[src/rtl/hazard_pkg.sv]
`default_nettype none
// ============================================================================
// hazard_pkg: shared state encoding and constants for the hazard controller.
// Revision: 1.0
// ============================================================================
package hazard_pkg;

    typedef enum logic [1:0] {
        RUN    = 2'd0,
        STALL1 = 2'd1,
        STALL2 = 2'd2
    } state_t;

    localparam logic [4:0] REG_ZERO    = 5'd0;
    localparam int         STALL_CNT_W = 16;

    // Register zero is hard-wired, so it can never create a dependency.
    function automatic logic reg_match(input logic [4:0] a, input logic [4:0] b);
        return (a == b) && (b != REG_ZERO);
    endfunction

endpackage
`default_nettype wire

[src/rtl/hazard_match.sv]
`default_nettype none
// ============================================================================
// hazard_match: flags whether the ID instruction sources a given write register.
// Revision: 1.0
// ============================================================================
module hazard_match
    import hazard_pkg::*;
(
    input  logic [4:0] rs,
    input  logic [4:0] rt,
    input  logic       uses_rt,
    input  logic [4:0] wreg,
    output logic       hit
);

    assign hit = reg_match(rs, wreg) || (uses_rt && reg_match(rt, wreg));

endmodule
`default_nettype wire

[src/rtl/hazard_controller.sv]
`default_nettype none
// ============================================================================
// hazard_controller: load-use / branch-operand stall FSM with redirect flush.
// Revision: 1.0
// ============================================================================
module hazard_controller
    import hazard_pkg::*;
(
    input  logic                   Clk,
    input  logic                   Reset,
    input  logic [4:0]             ID_Rs,
    input  logic [4:0]             ID_Rt,
    input  logic                   ID_UsesRt,
    input  logic                   ID_IsBranch,
    input  logic                   EX_MemRead,
    input  logic                   EX_RegWrite,
    input  logic [4:0]             EX_WriteReg,
    input  logic                   MEM_MemRead,
    input  logic [4:0]             MEM_WriteReg,
    input  logic                   BranchTaken,
    input  logic                   Jump,
    output logic                   PCWrite,
    output logic                   IFIDWrite,
    output logic                   IFIDFlush,
    output logic                   IDEXBubble,
    output logic [STALL_CNT_W-1:0] StallCount
);

    state_t     state, state_next;
    logic       ex_hit, mem_hit;
    logic [1:0] demand;

    hazard_match u_match_ex (
        .rs      (ID_Rs),
        .rt      (ID_Rt),
        .uses_rt (ID_UsesRt),
        .wreg    (EX_WriteReg),
        .hit     (ex_hit)
    );

    hazard_match u_match_mem (
        .rs      (ID_Rs),
        .rt      (ID_Rt),
        .uses_rt (ID_UsesRt),
        .wreg    (MEM_WriteReg),
        .hit     (mem_hit)
    );

    // Branches resolve in ID, so they also wait on ALU results and late loads.
    always_comb begin
        demand = 2'd0;
        if (ID_IsBranch && EX_MemRead && ex_hit)
            demand = 2'd2;
        else if (EX_MemRead && ex_hit)
            demand = 2'd1;
        else if (ID_IsBranch && EX_RegWrite && ex_hit)
            demand = 2'd1;
        else if (ID_IsBranch && MEM_MemRead && mem_hit)
            demand = 2'd1;
    end

    always_ff @(posedge Clk) begin
        if (Reset)
            state <= RUN;
        else
            state <= state_next;
    end

    always_comb begin
        state_next = state;
        PCWrite    = 1'b1;
        IFIDWrite  = 1'b1;
        IFIDFlush  = 1'b0;
        IDEXBubble = 1'b0;
        if (Reset) begin
            state_next = RUN;
        end else begin
            case (state)
                RUN: begin
                    if (demand != 2'd0) begin
                        PCWrite    = 1'b0;
                        IFIDWrite  = 1'b0;
                        IDEXBubble = 1'b1;
                        state_next = (demand == 2'd2) ? STALL1 : RUN;
                    end else if (BranchTaken || Jump) begin
                        IFIDFlush  = 1'b1;
                    end
                end
                STALL1: begin
                    PCWrite    = 1'b0;
                    IFIDWrite  = 1'b0;
                    IDEXBubble = 1'b1;
                    state_next = RUN;
                end
                STALL2: begin
                    PCWrite    = 1'b0;
                    IFIDWrite  = 1'b0;
                    IDEXBubble = 1'b1;
                    state_next = STALL1;
                end
                default: state_next = RUN;
            endcase
        end
    end

    always_ff @(posedge Clk) begin
        if (Reset)
            StallCount <= '0;
        else if (IDEXBubble && (StallCount != {STALL_CNT_W{1'b1}}))
            StallCount <= StallCount + 1'b1;
    end

endmodule
`default_nettype wire

[config.mk]
export PLATFORM = asap7
export DESIGN_NAME = hazard_controller
export DESIGN_NICKNAME = d
export VERILOG_FILES = /design/src/rtl/hazard_pkg.sv /design/src/rtl/hazard_match.sv /design/src/rtl/hazard_controller.sv
export SDC_FILE = /design/constraint.sdc
export NUM_CORES = 1
export LEC_CHECK = 0
export BUFFER_PORTS_ARGS = -buffer_cell BUFx2_ASAP7_75t_R
export CAP_MARGIN = 10
export CELL_PAD_IN_SITES_DETAIL_PLACEMENT = 0
export CELL_PAD_IN_SITES_GLOBAL_PLACEMENT = 1
export CORE_MARGIN = 1.5
export CORE_UTILIZATION = 30
export CORNER = BC
export DETAILED_ROUTE_END_ITERATION = 16
export PLACE_DENSITY = 0.72
export SYNTH_ARGS = -nofsm -noshare
export SYNTH_HDL_FRONTEND = slang
export SYNTH_SLANG_ARGS = --single-unit
[constraint.sdc]
# times in ps, capacitances in fF
create_clock -name Clk -period 350 [get_ports Clk]
set_input_delay 70 -clock Clk [delete_from_list [all_inputs] [get_ports Clk]]
set_output_delay 70 -clock Clk [all_outputs]
set_load 1 [all_outputs]
; Yosys cells after proc, flatten, opt, wreduce, memory -nomap -nowiden
; Cells that the tools add are included.
[totals]
reg_bits = 18
latchBits = 0
mem_bits_rw = 0
rom_bits = 0
inputBits = 29
output_inout_bits = 20
elab_cells = 51
mem_count = 0
[classes]
addsub = 1
n_mul = 0
div = 0
magnitude_cmp = 0
n_eq_ne = 9
shifts = 0
n_mux = 17
n_bitwise = 0
reduce_logical = 22
[ops]
columns = operator, n
row1 = $eq A5 B5 Y1, 4
row2 = $add A16 B1 Y16 const B, 1
row3 = $ne A16 B16 Y1 const B, 1
row4 = $logic_and A1 B1 Y1, 14
row5 = $mux W1, 12
row6 = $reduce_bool A5 Y1, 2
row7 = $eq A2 B2 Y1 const B, 2
row8 = $mux W2, 2
row9 = $pmux W1 S2, 2
row10 = $pmux W2 S2, 1
row11 = $logic_or A1 B1 Y1, 3
row12 = $eq A2 B1 Y1 const B, 1
row13 = $logic_not A2 Y1, 1
row14 = $ne A2 B2 Y1 const B, 1
row15 = $reduce_bool A2 Y1, 1
row16 = $reduce_or A2 Y1, 1

; Depth between registers and ports, before layout
; Gate-level depths: netlist of the first run.
[depth]
depth_word = 14
ltp_mapped = 9
depth_no_buf = 7

; Cells and area by module
; A second synthesis of the first run with hierarchy kept.
[unflattened]
hier_cells = 134
area_unflattened_um2 = 17.438
[modules_own_cells]
columns = module, n_inst, cells_per_inst, area_per_inst_um2, seq_area_each_um2
row1 = hazard_controller, 1, 104, 13.064, 4.957
row2 = hazard_match, 2, 15, 2.187, 0.000

; Worst setup path before layout of the first run
; OpenSTA, ideal clock, no wires.
[synth_path]
kind = in2out
from = input ID_Rt[1]
to = output PCWrite
arrival_time_ps = 235.3
setup_slack_ps = 44.7
stages = 9
n_path_buf = 2
cell_sequence = XNOR2x2 > OA211x2 > AO32x1 > AO21x1 > NOR2x1 > BUFx2 > NOR2x1 > INVx1 > BUFx2
[synth_via]
elab_chain_len = 13
elab_cells_between_ends = 20
[synth_lines]
columns = element, line_no
row1 = from (decl), hazard_controller.sv:12  ; input logic [4:0] ID_Rt,
row2 = $eq A5 B5 Y1, hazard_pkg.sv:19  ; return (a == b) && (b != REG_ZERO);
row3 = $logic_and A1 B1 Y1, hazard_pkg.sv:19
row4 = $logic_and A1 B1 Y1, hazard_match.sv:16  ; assign hit = reg_match(rs, wreg) || (uses_rt && reg_match(rt, wreg));
row5 = $logic_or A1 B1 Y1, hazard_match.sv:16
row6 = $logic_and A1 B1 Y1, hazard_controller.sv:58  ; else if (ID_IsBranch && MEM_MemRead && mem_hit)
row7 = $mux W1, hazard_controller.sv:58
row8 = $mux W1, hazard_controller.sv:56  ; else if (ID_IsBranch && EX_RegWrite && ex_hit)
row9 = $mux W1, hazard_controller.sv:54  ; else if (EX_MemRead && ex_hit)
row10 = $mux W2 (*), hazard_controller.sv:52  ; if (ID_IsBranch && EX_MemRead && ex_hit)
row11 = $reduce_bool A2 Y1 (*), hazard_controller.sv:80  ; if (demand != 2'd0) begin
row12 = $mux W1 (*), --
row13 = $pmux W1 S2 (*), --
row14 = $mux W1 (*), --
row15 = to (decl), hazard_controller.sv:22  ; output logic PCWrite,
; Mark *: on every way between the ends. The rest lies on a longest branch, timed or not.

; Worst setup path after layout of the first run
[layout_path]
from = input EX_WriteReg[1]
to = output IFIDWrite
[layout_via]
elab_chain_len = 12
elab_cells_between_ends = 17
[layout_lines]
columns = element, line_no
row1 = from (decl), hazard_controller.sv:17  ; input logic [4:0] EX_WriteReg,
row2 = $eq A5 B5 Y1 or $reduce_bool A5 Y1 (tied branches), hazard_pkg.sv:19
row3 = $logic_and A1 B1 Y1, hazard_pkg.sv:19
row4 = $logic_and A1 B1 Y1, hazard_match.sv:16
row5 = $logic_or A1 B1 Y1 (*), hazard_match.sv:16
row6 = $logic_and A1 B1 Y1, hazard_controller.sv:56
row7 = $mux W1, hazard_controller.sv:56
row8 = $mux W1, hazard_controller.sv:54
row9 = $mux W2 (*), hazard_controller.sv:52
row10 = $reduce_bool A2 Y1 (*), hazard_controller.sv:80
row11 = $mux W1 (*), hazard_controller.sv:80
row12 = $pmux W1 S2 (*), hazard_controller.sv:78  ; case (state)
row13 = $mux W1 (*), hazard_controller.sv:75  ; if (Reset) begin
row14 = to (decl), hazard_controller.sv:23  ; output logic IFIDWrite,
; Marked as above.

==> results of run 1 <==
-- per-layer routing --
layer | up-vias | wire [um]
M1 | 619 | -
M2 | 773 | 157
M3 | 99 | 187
M4 | 37 | 34
M5 | 0 | 47
M6 | 0 | 0
M7 | - | 0
-- critical path, delay by kind of cell --
kind,cells,cell delay [ps]
buf+inv,3,41
compound gates,3,71
xor+xnor,1,25
simple gates,2,43
-- cell type report --
class,count,area (um2),share of cell area (%)
multi-input cells,103,11.9,50.6
flip-flops and latches,17,4.96,21.0
repair buffers,50,3.67,15.6
well taps,56,1.63,6.93
inverters,25,1.09,4.64
clock buffers,4,0.292,1.24
-- flip-flops by register name, indices dropped and copies added, names as in the netlist --
register / count
state: 1
StallCount: 16
-- per-stage QoR --
stage                     instances  utilization [%]  hold slack (ps)  power, mW  setup slack (ps)
after detailed placement        251             39.3             39.1      0.113              29.2
after floorplan                 151                -             37.4      0.101              44.7
final                           255             39.8             39.9      0.149              27.8
after global placement          251             39.3             38.9      0.113              31.9
after CTS                       255             39.8             39.6      0.150              28.4
after global routing            255             39.8             41.3      0.153              19.3
-- worst max-delay path by stage --
| stage | cells after the start | to | startpoint |
|---|---|---|---|
| final | 9 | IFIDWrite | EX_WriteReg[1] |
| after global routing | 9 | PCWrite | EX_WriteReg[1] |
| after CTS | 9 | IFIDWrite | EX_WriteReg[1] |
| after detailed placement | 9 | IFIDWrite | EX_WriteReg[1] |
| after global placement | 9 | PCWrite | EX_WriteReg[1] |
| after floorplan | 9 | PCWrite | ID_Rt[1] |
-- layout by cell type (no fill, tap or decap), types with 3 or more instances in the layout --
master,n
BUFx2,52
INVx1,25
DFFHQNx1,17
XNOR2x2,17
NOR2x1,10
AO21x1,8
OA211x2,7
AND3x1,6
OR2x2,6
AND2x2,5
OA21x2,4
OR5x1,4
AND3x2,4
AO32x1,3
OR4x1,3
NAND2x1,3
-- report_power, final --
part / switching (mW) / internal, mW
registers: 0.000209 / 0.0729
clock network: 0.0238 / 0.0153
logic: 0.0142 / 0.0223
total: 0.0382 / 0.111
-- cells by family (layout without fill, tap and decap cells) --
| family | count (synthesis) | after routing | synth area share, % |
|---|---|---|---|
| compound gates | 29 | 29 | 18.6 |
| xor+xnor | 19 | 19 | 16.3 |
| buf+inv | 31 | 79 | 9.67 |
| flops | 17 | 17 | 26.5 |
| simple gates | 55 | 55 | 28.9 |
==> summary.md, run 1 <==
| Metric | Value |
|---|---|
| Register area share after synthesis | 26.5% |
| Class of the worst hold path | flip-flop to flip-flop |
| Core region area | 59.2 um2 |
| FP Rows | 28 |
| Pwr/cell area | 6310 nW/um2 |
| Post-synth top cells | 25 x INVx1, 17 x DFFHQNx1, 17 x XNOR2x2 |
| M3 GRT Util | 7.54% |
| Final hold viol count | 0 |
| Gr busiest metal | M2 |
| M4 usage | 1.66% |
| Vias in the first global route | 1,459 |
| Post-DR wirelength/cell | 1.67 um |
| Ys Warns | 1 |
| Most common cell in the synthesized netlist | INVx1 |
| Max incr delay on CP | 26 ps |
| Starting density of the core | 31.6% |
| H-tree levels | 1 |
| Reg-to-Reg End | StallCount[0]$_SDFFE_PP0P_ |
| Mean area per synthesized cell | 0.124 um2 |
| Setup crit start kind | input port |
| Max Slew Vio Count | 0 |
| CTS tree | built |
| Residual DRC | 0 |
| Die width | 10.9 um |
| Reg2reg start | StallCount[3]$_SDFFE_PP0P_ |
| RSZ-0062 raised after global routing | false |
| Final-layout fill cell count | 301 |
| Max-cap violations | 0 |
| Synth Instances | 151 |
| Dominant synthesized flop cell | DFFHQNx1 |
| Clock Latency Late Sink | 33 ps |
| PostCTS Resize Cnt | 0 |
| Status | finished clean |
| Crit path capture type | output pin |
| Worst Setup Path Type | input port to output pin |
| Post-route ant nets | 0 |
| WP data required | 280 ps |
| Syn_nets | 180 |
| Hold Startpoint | StallCount[15]$_SDFFE_PP0P_ |
| Clk pin slew, worst setup/hold paths | 23 ps |
| Crit-path cells | BUFx2 -> XNOR2x2 -> OA211x2 -> AO32x1 -> AO21x1 -> NOR2x1 -> NOR2x1 -> INVx1 -> BUFx2 |
| Worst-case hold path end point | StallCount[15]$_SDFFE_PP0P_ |
| Cells on worst reg2reg path | 7 |
| Area leader, netlist | DFFHQNx1 |
| Synth async-reset ratio | 0% |
| Setup Buffers After CTS | 0 |
| DRT iter0 DRCs | 32 |
| GP Congestion | 0.525 |
| TritonCTS buffer count | 3 |
| Overflow after GRT | 0 |
| Worst Path Arrival | 252 ps |
| Hold depth | 1 |
| Mapped Area | 18.7 um2 |
| Post-DP HPWL | 358 um |
| Drt pass-1 iters | 2 |
| Critical-path top delay cell | OA211x2 |
| Die area | 119 um2 |
| Crit share post-route | 92.1% |
| Min Tclk post-route | 322 ps |
| First-pass GRT wire length | 670 um |
| Setup Total Neg Slack | 0 ps |
| Top cells by area, synth | DFFHQNx1 27%, XNOR2x2 15%, INVx1 5.9%, NOR2x1 4.7%, OA211x2 4.4% |
| Die H | 10.9 um |
| Yosys top cell area share | 26.5% |
| Sink Count | 17 |
| Input/output buffers | 48 |
| CP Max Fanout | 7 |
| Fmax | 3.10 GHz |
| Share of cells above drive strength 1 | 54.3% |
| Gr usage total | 4.30% |
| VDD IR max | 0.00128 V |
| Placed Area | 23.3 um2 |
| R2r setup slk | 60 ps |
| Clock Skew | 2.52 ps |
| M2 Track Usage GR | 8.70% |
| Post-synthesis register bit count | 17 |
| Leak pwr | 15.6 nW |
| Largest net degree at the start of global routing | 18 |
| Vias | 1,528 |
| Routed WL | 426 um |
| # IOs | 49 |
| Final number of setup-violating endpoints | 0 |
| Cts hold-fix bufs | 0 |
| Worst-Margin Slew | 55.4 ps |
| Final Cell Area | 23.6 um2 |
| CTS max path bufs | 2 |
| Synth unique cells | 32 |
| Slew headroom | 82.7% |
| Area grow syn2layout | 26.1% |
| N_diodes | 0 |
| Vias per cell | 5.99 |
| Fin nets | 229 |
| CTS root buf | BUFx2 |
No activity file was read; power rests on OpenSTA's default activity.
==> run 2, diff against run 1 <==
--- a/config.mk
+++ b/config.mk
@@ -10,10 +10,10 @@
 export CELL_PAD_IN_SITES_DETAIL_PLACEMENT = 0
 export CELL_PAD_IN_SITES_GLOBAL_PLACEMENT = 1
 export CORE_MARGIN = 1.5
-export CORE_UTILIZATION = 30
+export CORE_UTILIZATION = 39
 export CORNER = BC
 export DETAILED_ROUTE_END_ITERATION = 16
-export PLACE_DENSITY = 0.72
+export PLACE_DENSITY = 0.87
 export SYNTH_ARGS = -nofsm -noshare
 export SYNTH_HDL_FRONTEND = slang
 export SYNTH_SLANG_ARGS = --single-unit
==> summary.md, run 2 (synthesis results as in run 1) <==
| Metric | Value |
|---|---|
| Status | finished clean |
| Final hold viol count | 0 |
| Clock Skew | 3.37 ps |
| Cells on worst reg2reg path | 7 |
| Overflow after GRT | 0 |
| Crit share post-route | 87.3% |
| Hold depth | 1 |
| Reg2reg start | StallCount[3]$_SDFFE_PP0P_ |
| Post-Route Utilization | 50.7% |
| Hold Startpoint | StallCount[15]$_SDFFE_PP0P_ |
| Worst-Margin Slew | 71.9 ps |
| Largest net degree at the start of global routing | 18 |
| TritonCTS buffer count | 3 |
| Biggest regs | StallCount: 16 flops, state: 1 flops |
| Largest register by flop count | StallCount |
| Core region area | 46.3 um2 |
| FP Rows | 25 |
| PostCTS Resize Cnt | 0 |
| Max-cap violations | 0 |
| Area grow syn2layout | 25.6% |
| Input/output buffers | 48 |
| # IOs | 49 |
| Crit path capture type | output pin |
| Setup Total Neg Slack | 0 ps |
| Gr usage total | 4.95% |
| Max Slew Vio Count | 0 |
| Max reg flops | 16 |
| Setup Buffers After CTS | 0 |
| Vias in the first global route | 1,434 |
| Fmax | 3.27 GHz |
| First-pass GRT wire length | 644 um |
| CP Max Fanout | 4 |
| Post-route ant nets | 0 |
| Class of the worst hold path | flip-flop to flip-flop |
| Clock Latency Late Sink | 34 ps |
| Fin nets | 228 |
| Die area | 98.4 um2 |
| VDD IR max | 0.00158 V |
| Clk pin slew, worst setup/hold paths | 22 ps |
| Post-DP HPWL | 337 um |
| Drt pass-1 iters | 3 |
| DRT iter0 DRCs | 14 |
| Vias per cell | 5.97 |
| Vias | 1,480 |
| Min Tclk post-route | 306 ps |
| WP data required | 280 ps |
| Residual DRC | 0 |
| Commonest non-fill, non-tap cells in the layout | 51 x BUFx2, 25 x INVx1, 17 x DFFHQNx1, 17 x XNOR2x2, 10 x NOR2x1 |
| Die H | 9.92 um |
| Most common cell after layout, fill and taps aside | BUFx2 |
| Worst Path Arrival | 236 ps |
| Post-DR wirelength/cell | 1.59 um |
| R2r setup slk | 58 ps |
| GP Congestion | 0.544 |
| RSZ-0062 raised after global routing | false |
| Cts hold-fix bufs | 0 |
| N_diodes | 0 |
| Share of cells above drive strength 1 | 54.0% |
| Final number of setup-violating endpoints | 0 |
| Starting density of the core | 40.4% |
| Pwr/cell area | 7020 nW/um2 |
| Slew headroom | 77.5% |
| Die width | 9.92 um |
| Sink Count | 17 |
| CTS max path bufs | 2 |
| Leak pwr | 15.7 nW |
| Worst Setup Path Type | input port to output pin |
| Setup crit start kind | input port |
| Reg-to-Reg End | StallCount[0]$_SDFFE_PP0P_ |
| CTS root buf | BUFx2 |
| Routed WL | 395 um |
| Worst-case hold path end point | StallCount[15]$_SDFFE_PP0P_ |
| CTS tree | built |
| H-tree levels | 1 |
[run 2: changes by cell type in the layout (fill, tap and decap cells not counted)]
cell    before  now
BUFx12       0    1
BUFx2       52   51
BUFx3        2    1
[run 2: worst max path at each step]
stage | slack, ps | cells after the start | end | start
floorplan | 45 | 9 | PCWrite | ID_Rt[1]
global placement | 46 | 9 | IFIDWrite | EX_WriteReg[1]
detailed placement | 44 | 9 | PCWrite | EX_WriteReg[1]
CTS | 44 | 9 | PCWrite | EX_WriteReg[1]
global route | 36 | 9 | IFIDWrite | EX_WriteReg[1]
finish | 44 | 9 | PCWrite | ID_Rt[1]
[run 2: worst max-delay path, stage by stage]
cell and delay [ps]:
BUFx2 14, XNOR2x2 25, OA211x2 26, AO32x1 22
AO21x1 21, NOR2x1 14, NOR2x1 16, INVx1 12
BUFx2 15
[run 2: area by class of cell]
cell class              count  area, um2
repair buffers             49       3.59
flip-flops and latches     17       4.96
multi-input cells         103       11.9
well taps                  50       1.46
inverters                  25       1.09
clock buffers               4      0.452
fillers                   256       22.8
[run 2: metal layers]
metal / GRT usage (%) / vias up / routed length (um)
M3: 9.11 / 92 / 175
M7: 0 / - / 0
M4: 3.20 / 23 / 56
M5: 1.83 / 0 / 18
M2: 10.1 / 748 / 143
M6: 0 / 0 / 0
M1: - / 617 / -
[run 2: where the power goes]
| part | total, mW | internal (mW) | switching (mW) |
|---|---|---|---|
| Sequential | 0.0731 | 0.0729 | 0.000218 |
| Clock | 0.0556 | 0.0309 | 0.0248 |
| Combinational | 0.0360 | 0.0221 | 0.0139 |
[run 2: through the flow]
step	setup WS [ps]	power [mW]	hold WS, ps	cells	instance area, um2
2_1_floorplan	44.7	0.101	37.4	151	18.7
6_report	44.4	0.165	38.9	248	23.5
3_5_place_dp	44.2	0.112	38.7	244	23.0
4_1_cts	44.0	0.165	39.1	248	23.5
3_3_place_gp	46.3	0.112	38.6	244	23.0
5_1_grt	36.4	0.168	40.1	248	23.5
